## src/rtl/control_sequencer_if.sv

```systemverilog
// control_sequencer_if: control bundle between control_sequencer and the alu_system datapath.
interface control_sequencer_if;
  logic [15:0] IROut;
  logic        zflag;
  logic [2:0]  state;
  logic [3:0]  RegSel_rf;
  logic [3:0]  ScrSel;
  logic [2:0]  FunSel3;
  logic [2:0]  OutASel;
  logic [2:0]  OutBSel;
  logic        MuxDSel;
  logic [4:0]  FunSel5;
  logic [1:0]  MuxCSel;
  logic        LH;
  logic        write;
  logic        E;
  logic [1:0]  FunSel2_dr;
  logic [1:0]  MuxASel;
  logic [1:0]  MuxBSel;
  logic [1:0]  FunSel2_arf;
  logic [2:0]  RegSel_arf;
  logic [1:0]  OutCSel;
  logic [1:0]  OutDSel;
  logic        WR;
  logic        CS;
  modport master (
    input  IROut, zflag,
    output state, RegSel_rf, ScrSel, FunSel3, OutASel, OutBSel, MuxDSel, FunSel5, MuxCSel,
           LH, write, E, FunSel2_dr, MuxASel, MuxBSel, FunSel2_arf, RegSel_arf, OutCSel,
           OutDSel, WR, CS
  );
  modport slave (
    output IROut, zflag,
    input  state, RegSel_rf, ScrSel, FunSel3, OutASel, OutBSel, MuxDSel, FunSel5, MuxCSel,
           LH, write, E, FunSel2_dr, MuxASel, MuxBSel, FunSel2_arf, RegSel_arf, OutCSel,
           OutDSel, WR, CS
  );
endinterface

```

## src/rtl/control_sequencer.sv

```systemverilog
// control_sequencer: hardwired fetch/decode/execute control for alu_system.
module control_sequencer #(
  parameter logic [5:0] HALT_OPCODE = 6'h3F,
  parameter logic [4:0] ALU_PASS_A  = 5'b10000
) (
  input logic clock,
  input logic reset,
  control_sequencer_if.master bus
);
  typedef enum logic [2:0] {
    INIT = 3'd0, FETCH_L = 3'd1, FETCH_H = 3'd2, DECODE = 3'd3, EXEC = 3'd4, HALT = 3'd7
  } state_t;
  state_t st;
  logic [5:0] op;
  logic [1:0] rx;
  logic init, fetch, ex, bra, ldi, inc, sto;
  assign op = bus.IROut[15:10];
  assign rx = bus.IROut[9:8];
  always_ff @(posedge clock or posedge reset)
    if (reset) st <= INIT;
    else
      case (st)
        INIT:    st <= FETCH_L;
        FETCH_L: st <= FETCH_H;
        FETCH_H: st <= DECODE;
        DECODE:  st <= (op == HALT_OPCODE) ? HALT : EXEC;
        EXEC:    st <= FETCH_L;
        HALT:    st <= HALT;
        default: st <= INIT;
      endcase
  // Reset gates every decode term so outputs go idle without waiting for a clock edge.
  assign init  = !reset && st == INIT;
  assign fetch = !reset && (st == FETCH_L || st == FETCH_H);
  assign ex    = !reset && st == EXEC;
  assign bra   = ex && (op == 6'd0 || (op == 6'd1 && !bus.zflag));
  assign ldi   = ex && op == 6'd2;
  assign inc   = ex && op == 6'd3;
  assign sto   = ex && op == 6'd4;
  assign bus.state       = st;
  assign bus.RegSel_rf   = (ldi || inc) ? 4'b0001 << rx : 4'b0000;
  assign bus.ScrSel      = 4'b0000;
  assign bus.FunSel3     = ldi ? 3'b010 : inc ? 3'b001 : 3'b000;
  assign bus.OutASel     = sto ? {1'b0, rx} : 3'b000;
  assign bus.OutBSel     = 3'b000;
  assign bus.MuxDSel     = 1'b0;
  assign bus.FunSel5     = sto ? ALU_PASS_A : 5'b00000;
  assign bus.MuxCSel     = 2'b00;
  assign bus.LH          = fetch && st == FETCH_H;
  assign bus.write       = fetch;
  assign bus.E           = 1'b0;
  assign bus.FunSel2_dr  = 2'b00;
  assign bus.MuxASel     = ldi ? 2'b11 : 2'b00;
  assign bus.MuxBSel     = bra ? 2'b11 : 2'b00;
  assign bus.FunSel2_arf = init ? 2'b11 : fetch ? 2'b01 : bra ? 2'b10 : 2'b00;
  assign bus.RegSel_arf  = (init || fetch || bra) ? 3'b100 : 3'b000;
  assign bus.OutCSel     = 2'b00;
  assign bus.OutDSel     = sto ? 2'b01 : 2'b00;
  assign bus.WR          = sto;
  assign bus.CS          = !(fetch || sto);
endmodule

```

## src/flat_wrapper.sv

```systemverilog
// flat-port wrapper written by rule: the top's interface ports become plain ports
module control_sequencer_flat 
#(
  parameter logic [5:0] HALT_OPCODE = 6'h3F,
  parameter logic [4:0] ALU_PASS_A  = 5'b10000
)
  (clock, reset, bus_IROut, bus_zflag, bus_state, bus_RegSel_rf, bus_ScrSel, bus_FunSel3, bus_OutASel, bus_OutBSel, bus_MuxDSel, bus_FunSel5, bus_MuxCSel, bus_LH, bus_write, bus_E, bus_FunSel2_dr, bus_MuxASel, bus_MuxBSel, bus_FunSel2_arf, bus_RegSel_arf, bus_OutCSel, bus_OutDSel, bus_WR, bus_CS);
  control_sequencer_if bus_i ();
  input logic clock;
  input logic reset;
  input wire logic [$bits(bus_i.IROut)-1:0] bus_IROut;
  input wire logic [$bits(bus_i.zflag)-1:0] bus_zflag;
  output wire logic [$bits(bus_i.state)-1:0] bus_state;
  output wire logic [$bits(bus_i.RegSel_rf)-1:0] bus_RegSel_rf;
  output wire logic [$bits(bus_i.ScrSel)-1:0] bus_ScrSel;
  output wire logic [$bits(bus_i.FunSel3)-1:0] bus_FunSel3;
  output wire logic [$bits(bus_i.OutASel)-1:0] bus_OutASel;
  output wire logic [$bits(bus_i.OutBSel)-1:0] bus_OutBSel;
  output wire logic [$bits(bus_i.MuxDSel)-1:0] bus_MuxDSel;
  output wire logic [$bits(bus_i.FunSel5)-1:0] bus_FunSel5;
  output wire logic [$bits(bus_i.MuxCSel)-1:0] bus_MuxCSel;
  output wire logic [$bits(bus_i.LH)-1:0] bus_LH;
  output wire logic [$bits(bus_i.write)-1:0] bus_write;
  output wire logic [$bits(bus_i.E)-1:0] bus_E;
  output wire logic [$bits(bus_i.FunSel2_dr)-1:0] bus_FunSel2_dr;
  output wire logic [$bits(bus_i.MuxASel)-1:0] bus_MuxASel;
  output wire logic [$bits(bus_i.MuxBSel)-1:0] bus_MuxBSel;
  output wire logic [$bits(bus_i.FunSel2_arf)-1:0] bus_FunSel2_arf;
  output wire logic [$bits(bus_i.RegSel_arf)-1:0] bus_RegSel_arf;
  output wire logic [$bits(bus_i.OutCSel)-1:0] bus_OutCSel;
  output wire logic [$bits(bus_i.OutDSel)-1:0] bus_OutDSel;
  output wire logic [$bits(bus_i.WR)-1:0] bus_WR;
  output wire logic [$bits(bus_i.CS)-1:0] bus_CS;
  assign bus_i.IROut = bus_IROut;
  assign bus_i.zflag = bus_zflag;
  assign bus_state = bus_i.state;
  assign bus_RegSel_rf = bus_i.RegSel_rf;
  assign bus_ScrSel = bus_i.ScrSel;
  assign bus_FunSel3 = bus_i.FunSel3;
  assign bus_OutASel = bus_i.OutASel;
  assign bus_OutBSel = bus_i.OutBSel;
  assign bus_MuxDSel = bus_i.MuxDSel;
  assign bus_FunSel5 = bus_i.FunSel5;
  assign bus_MuxCSel = bus_i.MuxCSel;
  assign bus_LH = bus_i.LH;
  assign bus_write = bus_i.write;
  assign bus_E = bus_i.E;
  assign bus_FunSel2_dr = bus_i.FunSel2_dr;
  assign bus_MuxASel = bus_i.MuxASel;
  assign bus_MuxBSel = bus_i.MuxBSel;
  assign bus_FunSel2_arf = bus_i.FunSel2_arf;
  assign bus_RegSel_arf = bus_i.RegSel_arf;
  assign bus_OutCSel = bus_i.OutCSel;
  assign bus_OutDSel = bus_i.OutDSel;
  assign bus_WR = bus_i.WR;
  assign bus_CS = bus_i.CS;
  control_sequencer #(.HALT_OPCODE(HALT_OPCODE), .ALU_PASS_A(ALU_PASS_A)) u_core (.clock(clock), .reset(reset), .bus(bus_i));
endmodule
```

## config.mk

```make
export PLATFORM = asap7
export DESIGN_NAME = control_sequencer_flat
export DESIGN_NICKNAME = d
export VERILOG_FILES = /design/src/rtl/control_sequencer_if.sv /design/src/rtl/control_sequencer.sv /design/src/flat_wrapper.sv
export SDC_FILE = /design/constraint.sdc
export NUM_CORES = 1
export LEC_CHECK = 0
export BUFFER_PORTS_ARGS = -buffer_cell BUFx2_ASAP7_75t_R
export CORE_MARGIN = 1
export CORE_UTILIZATION = 41
export CORNER = TC
export DETAILED_ROUTE_END_ITERATION = 7
export GPL_TIMING_DRIVEN = 0
export HOLD_SLACK_MARGIN = 2.0
export PLACE_DENSITY_LB_ADDON = 0.25
export RECOVER_POWER = 25
export SYNTH_ARGS = -nofsm -noshare
export SYNTH_HDL_FRONTEND = slang
export SYNTH_SLANG_ARGS = --single-unit
```

## constraint.sdc

```tcl
# times in ps, capacitances in fF
create_clock -name clock -period 290 [get_ports clock]
set_input_delay 0 -clock clock [delete_from_list [all_inputs] [get_ports clock]]
set_output_delay 0 -clock clock [all_outputs]
set_load 1 [all_outputs]
```

==> out/metrics.yaml, run 1 <==
run_status: "complete, no violations"
clock_sinks: 3
crit_arrival_ps: 273
drive_above_1_share: 0.6104
worst_setup_path_end_kind: "output pin"
grt_max_degree: 11
grt_overflow: 0
htreeDepth: 1
worstSetupPathType: "register to output pin"
cts_tree: "built"
p_leak_nw: 13.17
cts_setup_buffers: 0
max_clock_freq_mhz: 3657
fin_worst_skew_ps: 1.328
path_max_fanout: 10
synth_area_leaders: "BUFx2 27%, DFFASRHQNx1 13%, AND4x2 8.0%"
slew_viol_final: 0
synth_seq_area_share: 0.1304
routedWlPerCell_um: 1.086
coreArea_um2: 19.60
yosysWarnings: 1
rows: 16
place.gp.congestion: 0.5017
finalHoldViolations: 0
grt_pass1_vias: 855
intPower_uw: 96.25
cts_buffers: 3
largest_register_ffs: 3
tns_ps: 0
drc: 0
seqPwrFrac: 0.148
yosys-top-cells-count: "32 x BUFx2, 8 x INVx1, 6 x AND3x1, 6 x AND4x2, 5 x OR3x1"
die_area_um2: 43.71
max-slew-margin-rel: 0.8328
nNetsFinal: 174
grt_pass1_wl_um: 322
die_h_um: 6.611
ir_worst_vdd_mv: 3.518
clk_latency_ps: 34
ys.flop_type: "DFFASRHQNx1"
max-cap-violations: 0
worstPathRequired_ps: 290
start_util: 0.4449
period_share: 0.9429
synth.distinct_cells: 24
routed_via_density: 4.548
dr_wl_m3_um: 87
highest_layer: "M5"
syn2layout_area_growth_pct: 53.68
p_sw_uw: 65.35
wirelength_um: 202
synth_top_area_frac: 0.2676
synth-seq-cells: 3
dr_wl_m4_um: 38
wirelength_m2_um: 58
via_count: 846
syn_area_per_cell_um2: 0.09797
cts_root_buf: "BUFx2"
worst_pin_slew_ps: 53.52
synth_area_um2: 8.719
power.share.clock: 0.122
p_per_area_nw_per_um2: 12060
antennaDiodeCount: 0
clock_path_buffers: 2
first_pass_iters: 2
track_usage: 0.05713
start_kind: "register"
hp-class: "primary input to async pin"
pin_count: 67
drt_first_iter_violations: 20
yosysMostFrequentCell: "BUFx2"
async_flop_share: 1.000
io_buffers: 34
holdWs_ps: 14.47
fill_cells: 128
die_w_um: 6.611
period_needed_ps: 273.4
combPwrFrac: 0.729
yosysTopAreaCell: "BUFx2"
rsz0062_at_grt: "no"
ant_nets: 0
postSynthCellCount: 89
place_hpwl_um: 182.2
swShare: 0.4043
finalSetupViolCount: 0
path_clk_slew_ps: 9
==> layer usage <==
metal / track usage / vias to the layer above
M3: 0.1123 / 83
M5: 0.03213 / 0
M1: - / 363
M2: 0.09632 / 375
M6: 0 / 0
M7: 0 / -
M4: 0.04118 / 25
==> area by class of cell <==
class                           instances  area, um2  area share
Multi-Input combinational cell         37      3.907      0.2916
Buffer                                 36      2.741      0.2046
Timing Repair Buffer                   36      2.624      0.1959
Tie cell                               27      1.181     0.08814
Sequential cell                         3      1.137     0.08487
Tap cell                               32     0.9331     0.06964
Inverter                               11     0.5832     0.04353
Clock buffer                            4     0.2916     0.02176
==> timing repair <==
item,CTS,global route
hold buffers,2,0
gates resized for setup,0,0
endpoints found under the hold margin,3,0
==> layout by cell type, fill, tap and decap left out <==
| master | n |
|---|---|
| AND2x2 | 3 |
| AO21x1 | 2 |
| DFFASRHQNx1 | 3 |
| AND4x2 | 6 |
| BUFx6f | 1 |
| AND5x1 | 1 |
| AND3x1 | 6 |
| TIEHIx1 | 3 |
| XNOR2x2 | 1 |
| NOR2x1 | 3 |
| OR5x1 | 1 |
| BUFx4f | 1 |
| TIELOx1 | 24 |
| OA211x2 | 3 |
| OA21x2 | 2 |
| INVx8 | 1 |
| NAND2x1 | 2 |
| OR3x1 | 5 |
| BUFx2 | 74 |
| AND5x2 | 1 |
| MAJx2 | 1 |
| INVx1 | 10 |
==> critical path, stage by stage (launching register included) <==
cell and delay, ps:
DFFASRHQNx1 52, BUFx2 37, INVx8 13, AND5x2 40
BUFx6f 23, AND3x1 30, BUFx2 21, BUFx2 17
==> power groups by stage <==
stage                     registers [mW]  logic [mW]  clock network (mW)
after CTS                         0.0258       0.127              0.0199
after global routing              0.0242       0.125              0.0209
after global placement            0.0260       0.125                   0
after floorplan                   0.0259      0.0983                   0
final                             0.0239       0.118              0.0198
after detailed placement          0.0260       0.127                   0
==> cell families after synthesis <==
family | synth area share
buf+inv | 0.4114
fa+ha+maj | 0.01505
compound gates | 0.08361
simple gates | 0.3311
other cells | 0.01003
flops | 0.1304
xor+xnor | 0.01839
==> stage by stage <==
| step | cell area [um2] | utilization | cells | setup WS [ps] | total power, mW |
|---|---|---|---|---|---|
| global route | 13.40 | 0.6838 | 186 | 7.380 | 0.1698 |
| global placement | 13.22 | 0.6749 | 180 | 60.92 | 0.1514 |
| detailed placement | 13.22 | 0.6749 | 180 | 59.33 | 0.1526 |
| finish | 13.40 | 0.6838 | 186 | 16.57 | 0.1616 |
| floorplan | 9.812 | - | 114 | 83.14 | 0.1241 |
| CTS | 13.66 | 0.6972 | 186 | 21.86 | 0.1728 |
==> worst paths after layout <==
check                                    start                  end  slack, ps  depth (start not counted)
min reg2reg                u_core.bus.state[0]  u_core.bus.state[2]         73                          2
min in group clock               bus_IROut[14]  u_core.bus.state[1]         17                          3
max reg2reg                u_core.bus.state[0]  u_core.bus.state[0]         78                          4
max in group asynchronous                reset  u_core.bus.state[1]        261                          4
min                                      reset  u_core.bus.state[2]         14                          4
max                        u_core.bus.state[2]       bus_MuxASel[1]         17                          7
Power figures use the tool's default switching activity.
==> inputs of run 2 (changes only) <==
Settings changed: ABC_AREA set to 1, CORE_UTILIZATION 41 to 42.
==> run 2 against run 1 <==
Synthesized cell count rose by 4.5%. Clock skew is 0.46 ps higher. Clock power up 3%. Sequential share of layout area shrank 0.45 points. Utilization decreased by 2.0 points. Via count decreased by 8.6%. First-iteration DRC count down 55%. Die area grew 1.9%. Fmax shrank 0.36%.
==> out/metrics.yaml, run 2 <==
die_area_um2: 44.52
worst_setup_path_end_kind: "output pin"
place_hpwl_um: 186.2
clock_sinks: 3
synth_area_leaders: "BUFx2 25%, DFFASRHQNx1 12%, NOR2x1 11%"
max_clock_freq_mhz: 3644
antennaDiodeCount: 0
p_sw_uw: 67.81
slew_viol_final: 0
final_cell_mix: "71 x BUFx2, 24 x TIELOx1, 12 x NOR2x1"
period_share: 0.9463
combPwrFrac: 0.679
rsz0062_at_grt: "no"
grt_overflow: 0
startpoint: "u_core.bus.state[0]"
intPower_uw: 85.55
run_status: "complete, no violations"
worstSetupPathType: "register to output pin"
synth.distinct_cells: 22
routed_via_density: 4.026
place_ws_ps: 51.48
cts_setup_buffers: 0
seqPwrFrac: 0.189
power.share.clock: 0.132
synth_area_um2: 9.171
yosys-top-cells-count: "31 x BUFx2, 12 x NOR2x1, 9 x NAND2x1, 5 x INVx1, 5 x NOR2x2"
synth_seq_area_share: 0.1240
cts_buffers: 3
crit_arrival_ps: 274
ys.flop_type: "DFFASRHQNx1"
largest_register_ffs: 3
ant_nets: 0
period_needed_ps: 274.4
nNetsFinal: 178
cts_root_buf: "BUFx2"
timing.rr.start: "u_core.bus.state[0]"
yosysTopAreaCell: "BUFx2"
grt_max_degree: 9
wirelength_um: 196
finalHoldViolations: 0
instances_no_fill: 192
syn_area_per_cell_um2: 0.09861
postSynthCellCount: 93
synth_top_area_frac: 0.2464
drc: 0
ir_worst_vdd_mv: 6.341
syn2layout_area_growth_pct: 54.21
worst_pin_slew_ps: 61.81
start_util: 0.4302
placed_area_um2: 13.73
drive_above_1_share: 0.5759
path_clk_slew_ps: 11
fin_worst_skew_ps: 1.789
synth-seq-cells: 3
swShare: 0.4421
first_pass_iters: 2
place.gp.congestion: 0.4782
track_usage: 0.05496
async_flop_share: 1.000
clock_path_buffers: 2
via_count: 773
cts_tree: "built"
final_area_um2: 14.14
timing.rr.end: "u_core.bus.state[1]"
io_buffers: 34
drt_first_iter_violations: 9
die_w_um: 6.672
tns_ps: 0
max-slew-margin-rel: 0.8068
path_max_fanout: 6
yosysWarnings: 1
routedWlPerCell_um: 1.021
dpl.cell_count: 186
max-cap-violations: 0
rows: 17
yosysMostFrequentCell: "BUFx2"
postLayoutSetupSlackWorst_ps: 15.58
cts_resized: 0
p_leak_nw: 13.30
r2r_setup_slack_ps: 109
grt_pass1_vias: 814
hp-class: "primary input to async pin"
layout_commonest_cell: "BUFx2"
finalSetupViolCount: 0
start_kind: "register"
coreArea_um2: 21.32
design_power_total_uw: 153.4
worstSetupEndpoint: "bus_MuxASel[1]"
htreeDepth: 1
worstPathRequired_ps: 290
reg2reg_depth: 5
p_per_area_nw_per_um2: 10840
clk_latency_ps: 34
pin_count: 67
die_h_um: 6.672
grt_pass1_wl_um: 313
==> run 2: cell count changes in the layout (fill, tap and decap cells not counted), sizes merged, moves of 4 or more <==
cell | before | now
AND4 | 6 | 1
AND3 | 6 | 2
NOR2 | 3 | 17
BUF | 76 | 72
NAND2 | 2 | 11
OR3 | 5 | 0
==> run 2: what timing repair did <==
item / 4_1_cts / 5_1_grt
hold endpoints to repair: 3 / 0
hold buffers: 2 / 0
endpoints found under the setup margin: 0 / 0
==> run 2: cells by family (layout without fill, tap and decap cells) <==
group	Yosys count	count (layout)	share of synthesized area
other cells	2	27	0.009539
compound gates	6	6	0.06836
flops	3	3	0.1240
buf+inv	42	82	0.3196
simple gates	39	39	0.4610
xor+xnor	1	1	0.01749
==> run 2: area by class of cell <==
cell class | count | area (um2)
Fill cell | 141 | 7.173
Sequential cell | 3 | 1.137
Tap cell | 34 | 0.9914
Inverter | 10 | 0.4957
Timing Repair Buffer | 36 | 2.624
Buffer | 32 | 2.406
Clock buffer | 4 | 0.2916
Tie cell | 27 | 1.181
Multi-Input combinational cell | 46 | 5.016
==> run 2: power by group through the flow <==
stage	logic [mW]	registers, mW	clock network, mW
after floorplan	0.0789	0.0290	0
after global placement	0.104	0.0297	0
after detailed placement	0.105	0.0299	0
after CTS	0.105	0.0298	0.0204
after global routing	0.110	0.0294	0.0213
final	0.104	0.0290	0.0203
==> run 2: worst min-delay path by stage <==
stage                from                  end  slack, ps  depth (start not counted)
floorplan           reset  u_core.bus.state[0]        -15                          1
global placement    reset  u_core.bus.state[2]          8                          2
detailed placement  reset  u_core.bus.state[2]          8                          2
CTS                 reset  u_core.bus.state[2]          5                          4
global route        reset  u_core.bus.state[1]         14                          4
finish              reset  u_core.bus.state[1]         13                          4
==> run 2: critical path: stages, from the launching register on <==
cell and delay (ps):
DFFASRHQNx1 80, AND2x2 37, NAND2x2 18, NOR2x2 24, NAND2x2 22, NOR2x1 17, BUFx2 22, BUFx2 19
==> run 2: routing by layer <==
layer	global-route usage	routed length (um)	share of wire	up-vias
M1	-	-	-	348
M2	0.09878	60	0.31	340
M7	0	0	0	-
M4	0.03207	32	0.16	26
M3	0.1011	80	0.41	59
M5	0.04179	22	0.11	0
M6	0	0	0	0
==> run 2: metrics by stage <==
step | utilization | hold WS, ps
2_1_floorplan | - | -15.40
3_3_place_gp | 0.6443 | 7.583
3_5_place_dp | 0.6443 | 8.087
4_1_cts | 0.6648 | 5.059
5_1_grt | 0.6635 | 14.16
6_report | 0.6635 | 12.65
==> inputs of run 3 (changes only) <==
==> constraint.sdc (replaced) <==
# times in ps, capacitances in fF
create_clock -name clock -period 290 [get_ports clock]
set_input_delay 29 -clock clock [delete_from_list [all_inputs] [get_ports clock]]
set_output_delay 29 -clock clock [all_outputs]
set_load 1 [all_outputs]
==> run 3 against run 2 <==
Clock power is essentially flat. Combinational power grew 9%. First-iteration DRC count shrank 22%. Register-to-register slack lost 9 ps. Sequential share of layout area shrank 0.14 points. Sequential power shrank 15%. Critical path depth grew 1. Worst setup slack lost 1.9 ps. Clock-buffer cell count is the same. Die area is the same.
==> out/metrics.yaml, run 3 (synthesized netlist as in run 2, its figures left out) <==
grt_overflow: 0
fin_worst_skew_ps: 1.332
max-cap-violations: 0
via_count: 786
rsz0062_at_grt: "no"
nNetsFinal: 181
drt_first_iter_violations: 7
max_clock_freq_mhz: 3620
slew_viol_final: 0
grt_max_degree: 9
clock_path_buffers: 2
syn2layout_area_growth_pct: 56.91
drive_above_1_share: 0.5839
p_leak_nw: 13.77
worst_pin_slew_ps: 49.62
path_max_fanout: 8
final_area_um2: 14.39
grt_pass1_vias: 821
worst_setup_path_end_kind: "output pin"
period_needed_ps: 276.3
coreArea_um2: 21.32
cts_resized: 0
layout_commonest_cell: "BUFx2"
crit_arrival_ps: 247
io_buffers: 34
start_kind: "register"
tns_ps: 0
grt_pass1_wl_um: 315
ir_worst_vdd_mv: 6.447
first_pass_iters: 2
finalHoldViolations: 0
cts_buffers: 3
placed_area_um2: 13.73
clock_sinks: 3
finalSetupViolCount: 0
run_status: "complete, no violations"
fill_cells: 143
routedWlPerCell_um: 1.031
place.gp.congestion: 0.4782
period_share: 0.9527
pin_count: 67
max-slew-margin-rel: 0.8450
largest_register_ffs: 3
worstPathRequired_ps: 261
htreeDepth: 1
antennaDiodeCount: 0
place_hpwl_um: 186.2
design_power_total_uw: 158.3
path_clk_slew_ps: 10
worstSetupPathType: "register to output pin"
start_util: 0.4302
track_usage: 0.05530
die_h_um: 6.672
rows: 17
die_w_um: 6.672
drc: 0
ant_nets: 0
clk_latency_ps: 34
cts_tree: "built"
wirelength_um: 201
p_per_area_nw_per_um2: 11000
final_cell_mix: "72 x BUFx2, 24 x TIELOx1, 12 x NOR2x1"
routed_via_density: 4.031
hp-class: "primary input to async pin"
die_area_um2: 44.52
cts_root_buf: "BUFx2"
## run 3: cell count changes in the layout (fill, tap and decap cells not counted), sizes merged
cell / delta
BUF: +3
## run 3: cell type report
type / count / area [um2] / share of cell area
buffer: 32 / 2.406 / 0.1672
clock buffer: 4 / 0.2916 / 0.02026
inverter: 10 / 0.4957 / 0.03445
multi-input combinational: 46 / 5.016 / 0.3485
sequential: 3 / 1.137 / 0.07903
tap: 34 / 0.9914 / 0.06890
tie: 27 / 1.181 / 0.08207
timing repair buffer: 39 / 2.872 / 0.1996
## run 3: stage by stage
step                worst slack, ps  hold slack (ps)    util  std cells
floorplan                     52.75            13.60       -        118
CTS                           4.996            17.16  0.6696        193
global placement              25.09            36.58  0.6443        186
detailed placement            22.48            37.09  0.6443        186
global route                  4.010            25.42  0.6751        195
finish                        13.73            25.26  0.6751        195
## run 3: worst paths after layout
kind	end	cells past startpoint	slack (ps)	start
worst max-delay path	bus_MuxASel[1]	8	14	u_core.bus.state[2]
max in group asynchronous	u_core.bus.state[0]	3	248	reset
min in group clock	u_core.bus.state[0]	4	46	bus_IROut[15]
worst min register to register	u_core.bus.state[0]	3	92	u_core.bus.state[2]
worst max register to register	u_core.bus.state[1]	6	100	u_core.bus.state[0]
worst min-delay path	u_core.bus.state[1]	3	25	reset
## run 3: power breakdown
part	total, mW	internal, mW	switching [mW]
Combinational	0.113	0.0536	0.0598
Clock	0.0202	0.0137	0.00644
Sequential	0.0247	0.0217	0.00309
Total	0.158	0.0890	0.0693
## run 3: per-layer routing
layer,GRT usage,up-vias,wire length (um)
M1,-,354,-
M2,0.09965,345,61
M3,0.1026,61,85
M4,0.03207,26,32
M5,0.04080,0,21
M6,0,0,0
M7,0,-,0
## run 3: critical path, cell delays in order (launching register included)
cell and delay (ps):
DFFASRHQNx1 57, BUFx6f 25, NOR2x2 14, NAND2x2 19, NOR2x2 20, NAND2x2 20, NOR2x1 17, BUFx2 22
BUFx2 19
## run 3: repair_timing
action	4_1_cts	5_1_grt
hold buffers	1	0
hold endpoints to repair	3	0
setup buffers	2	2
endpoints found under the setup margin	5	3
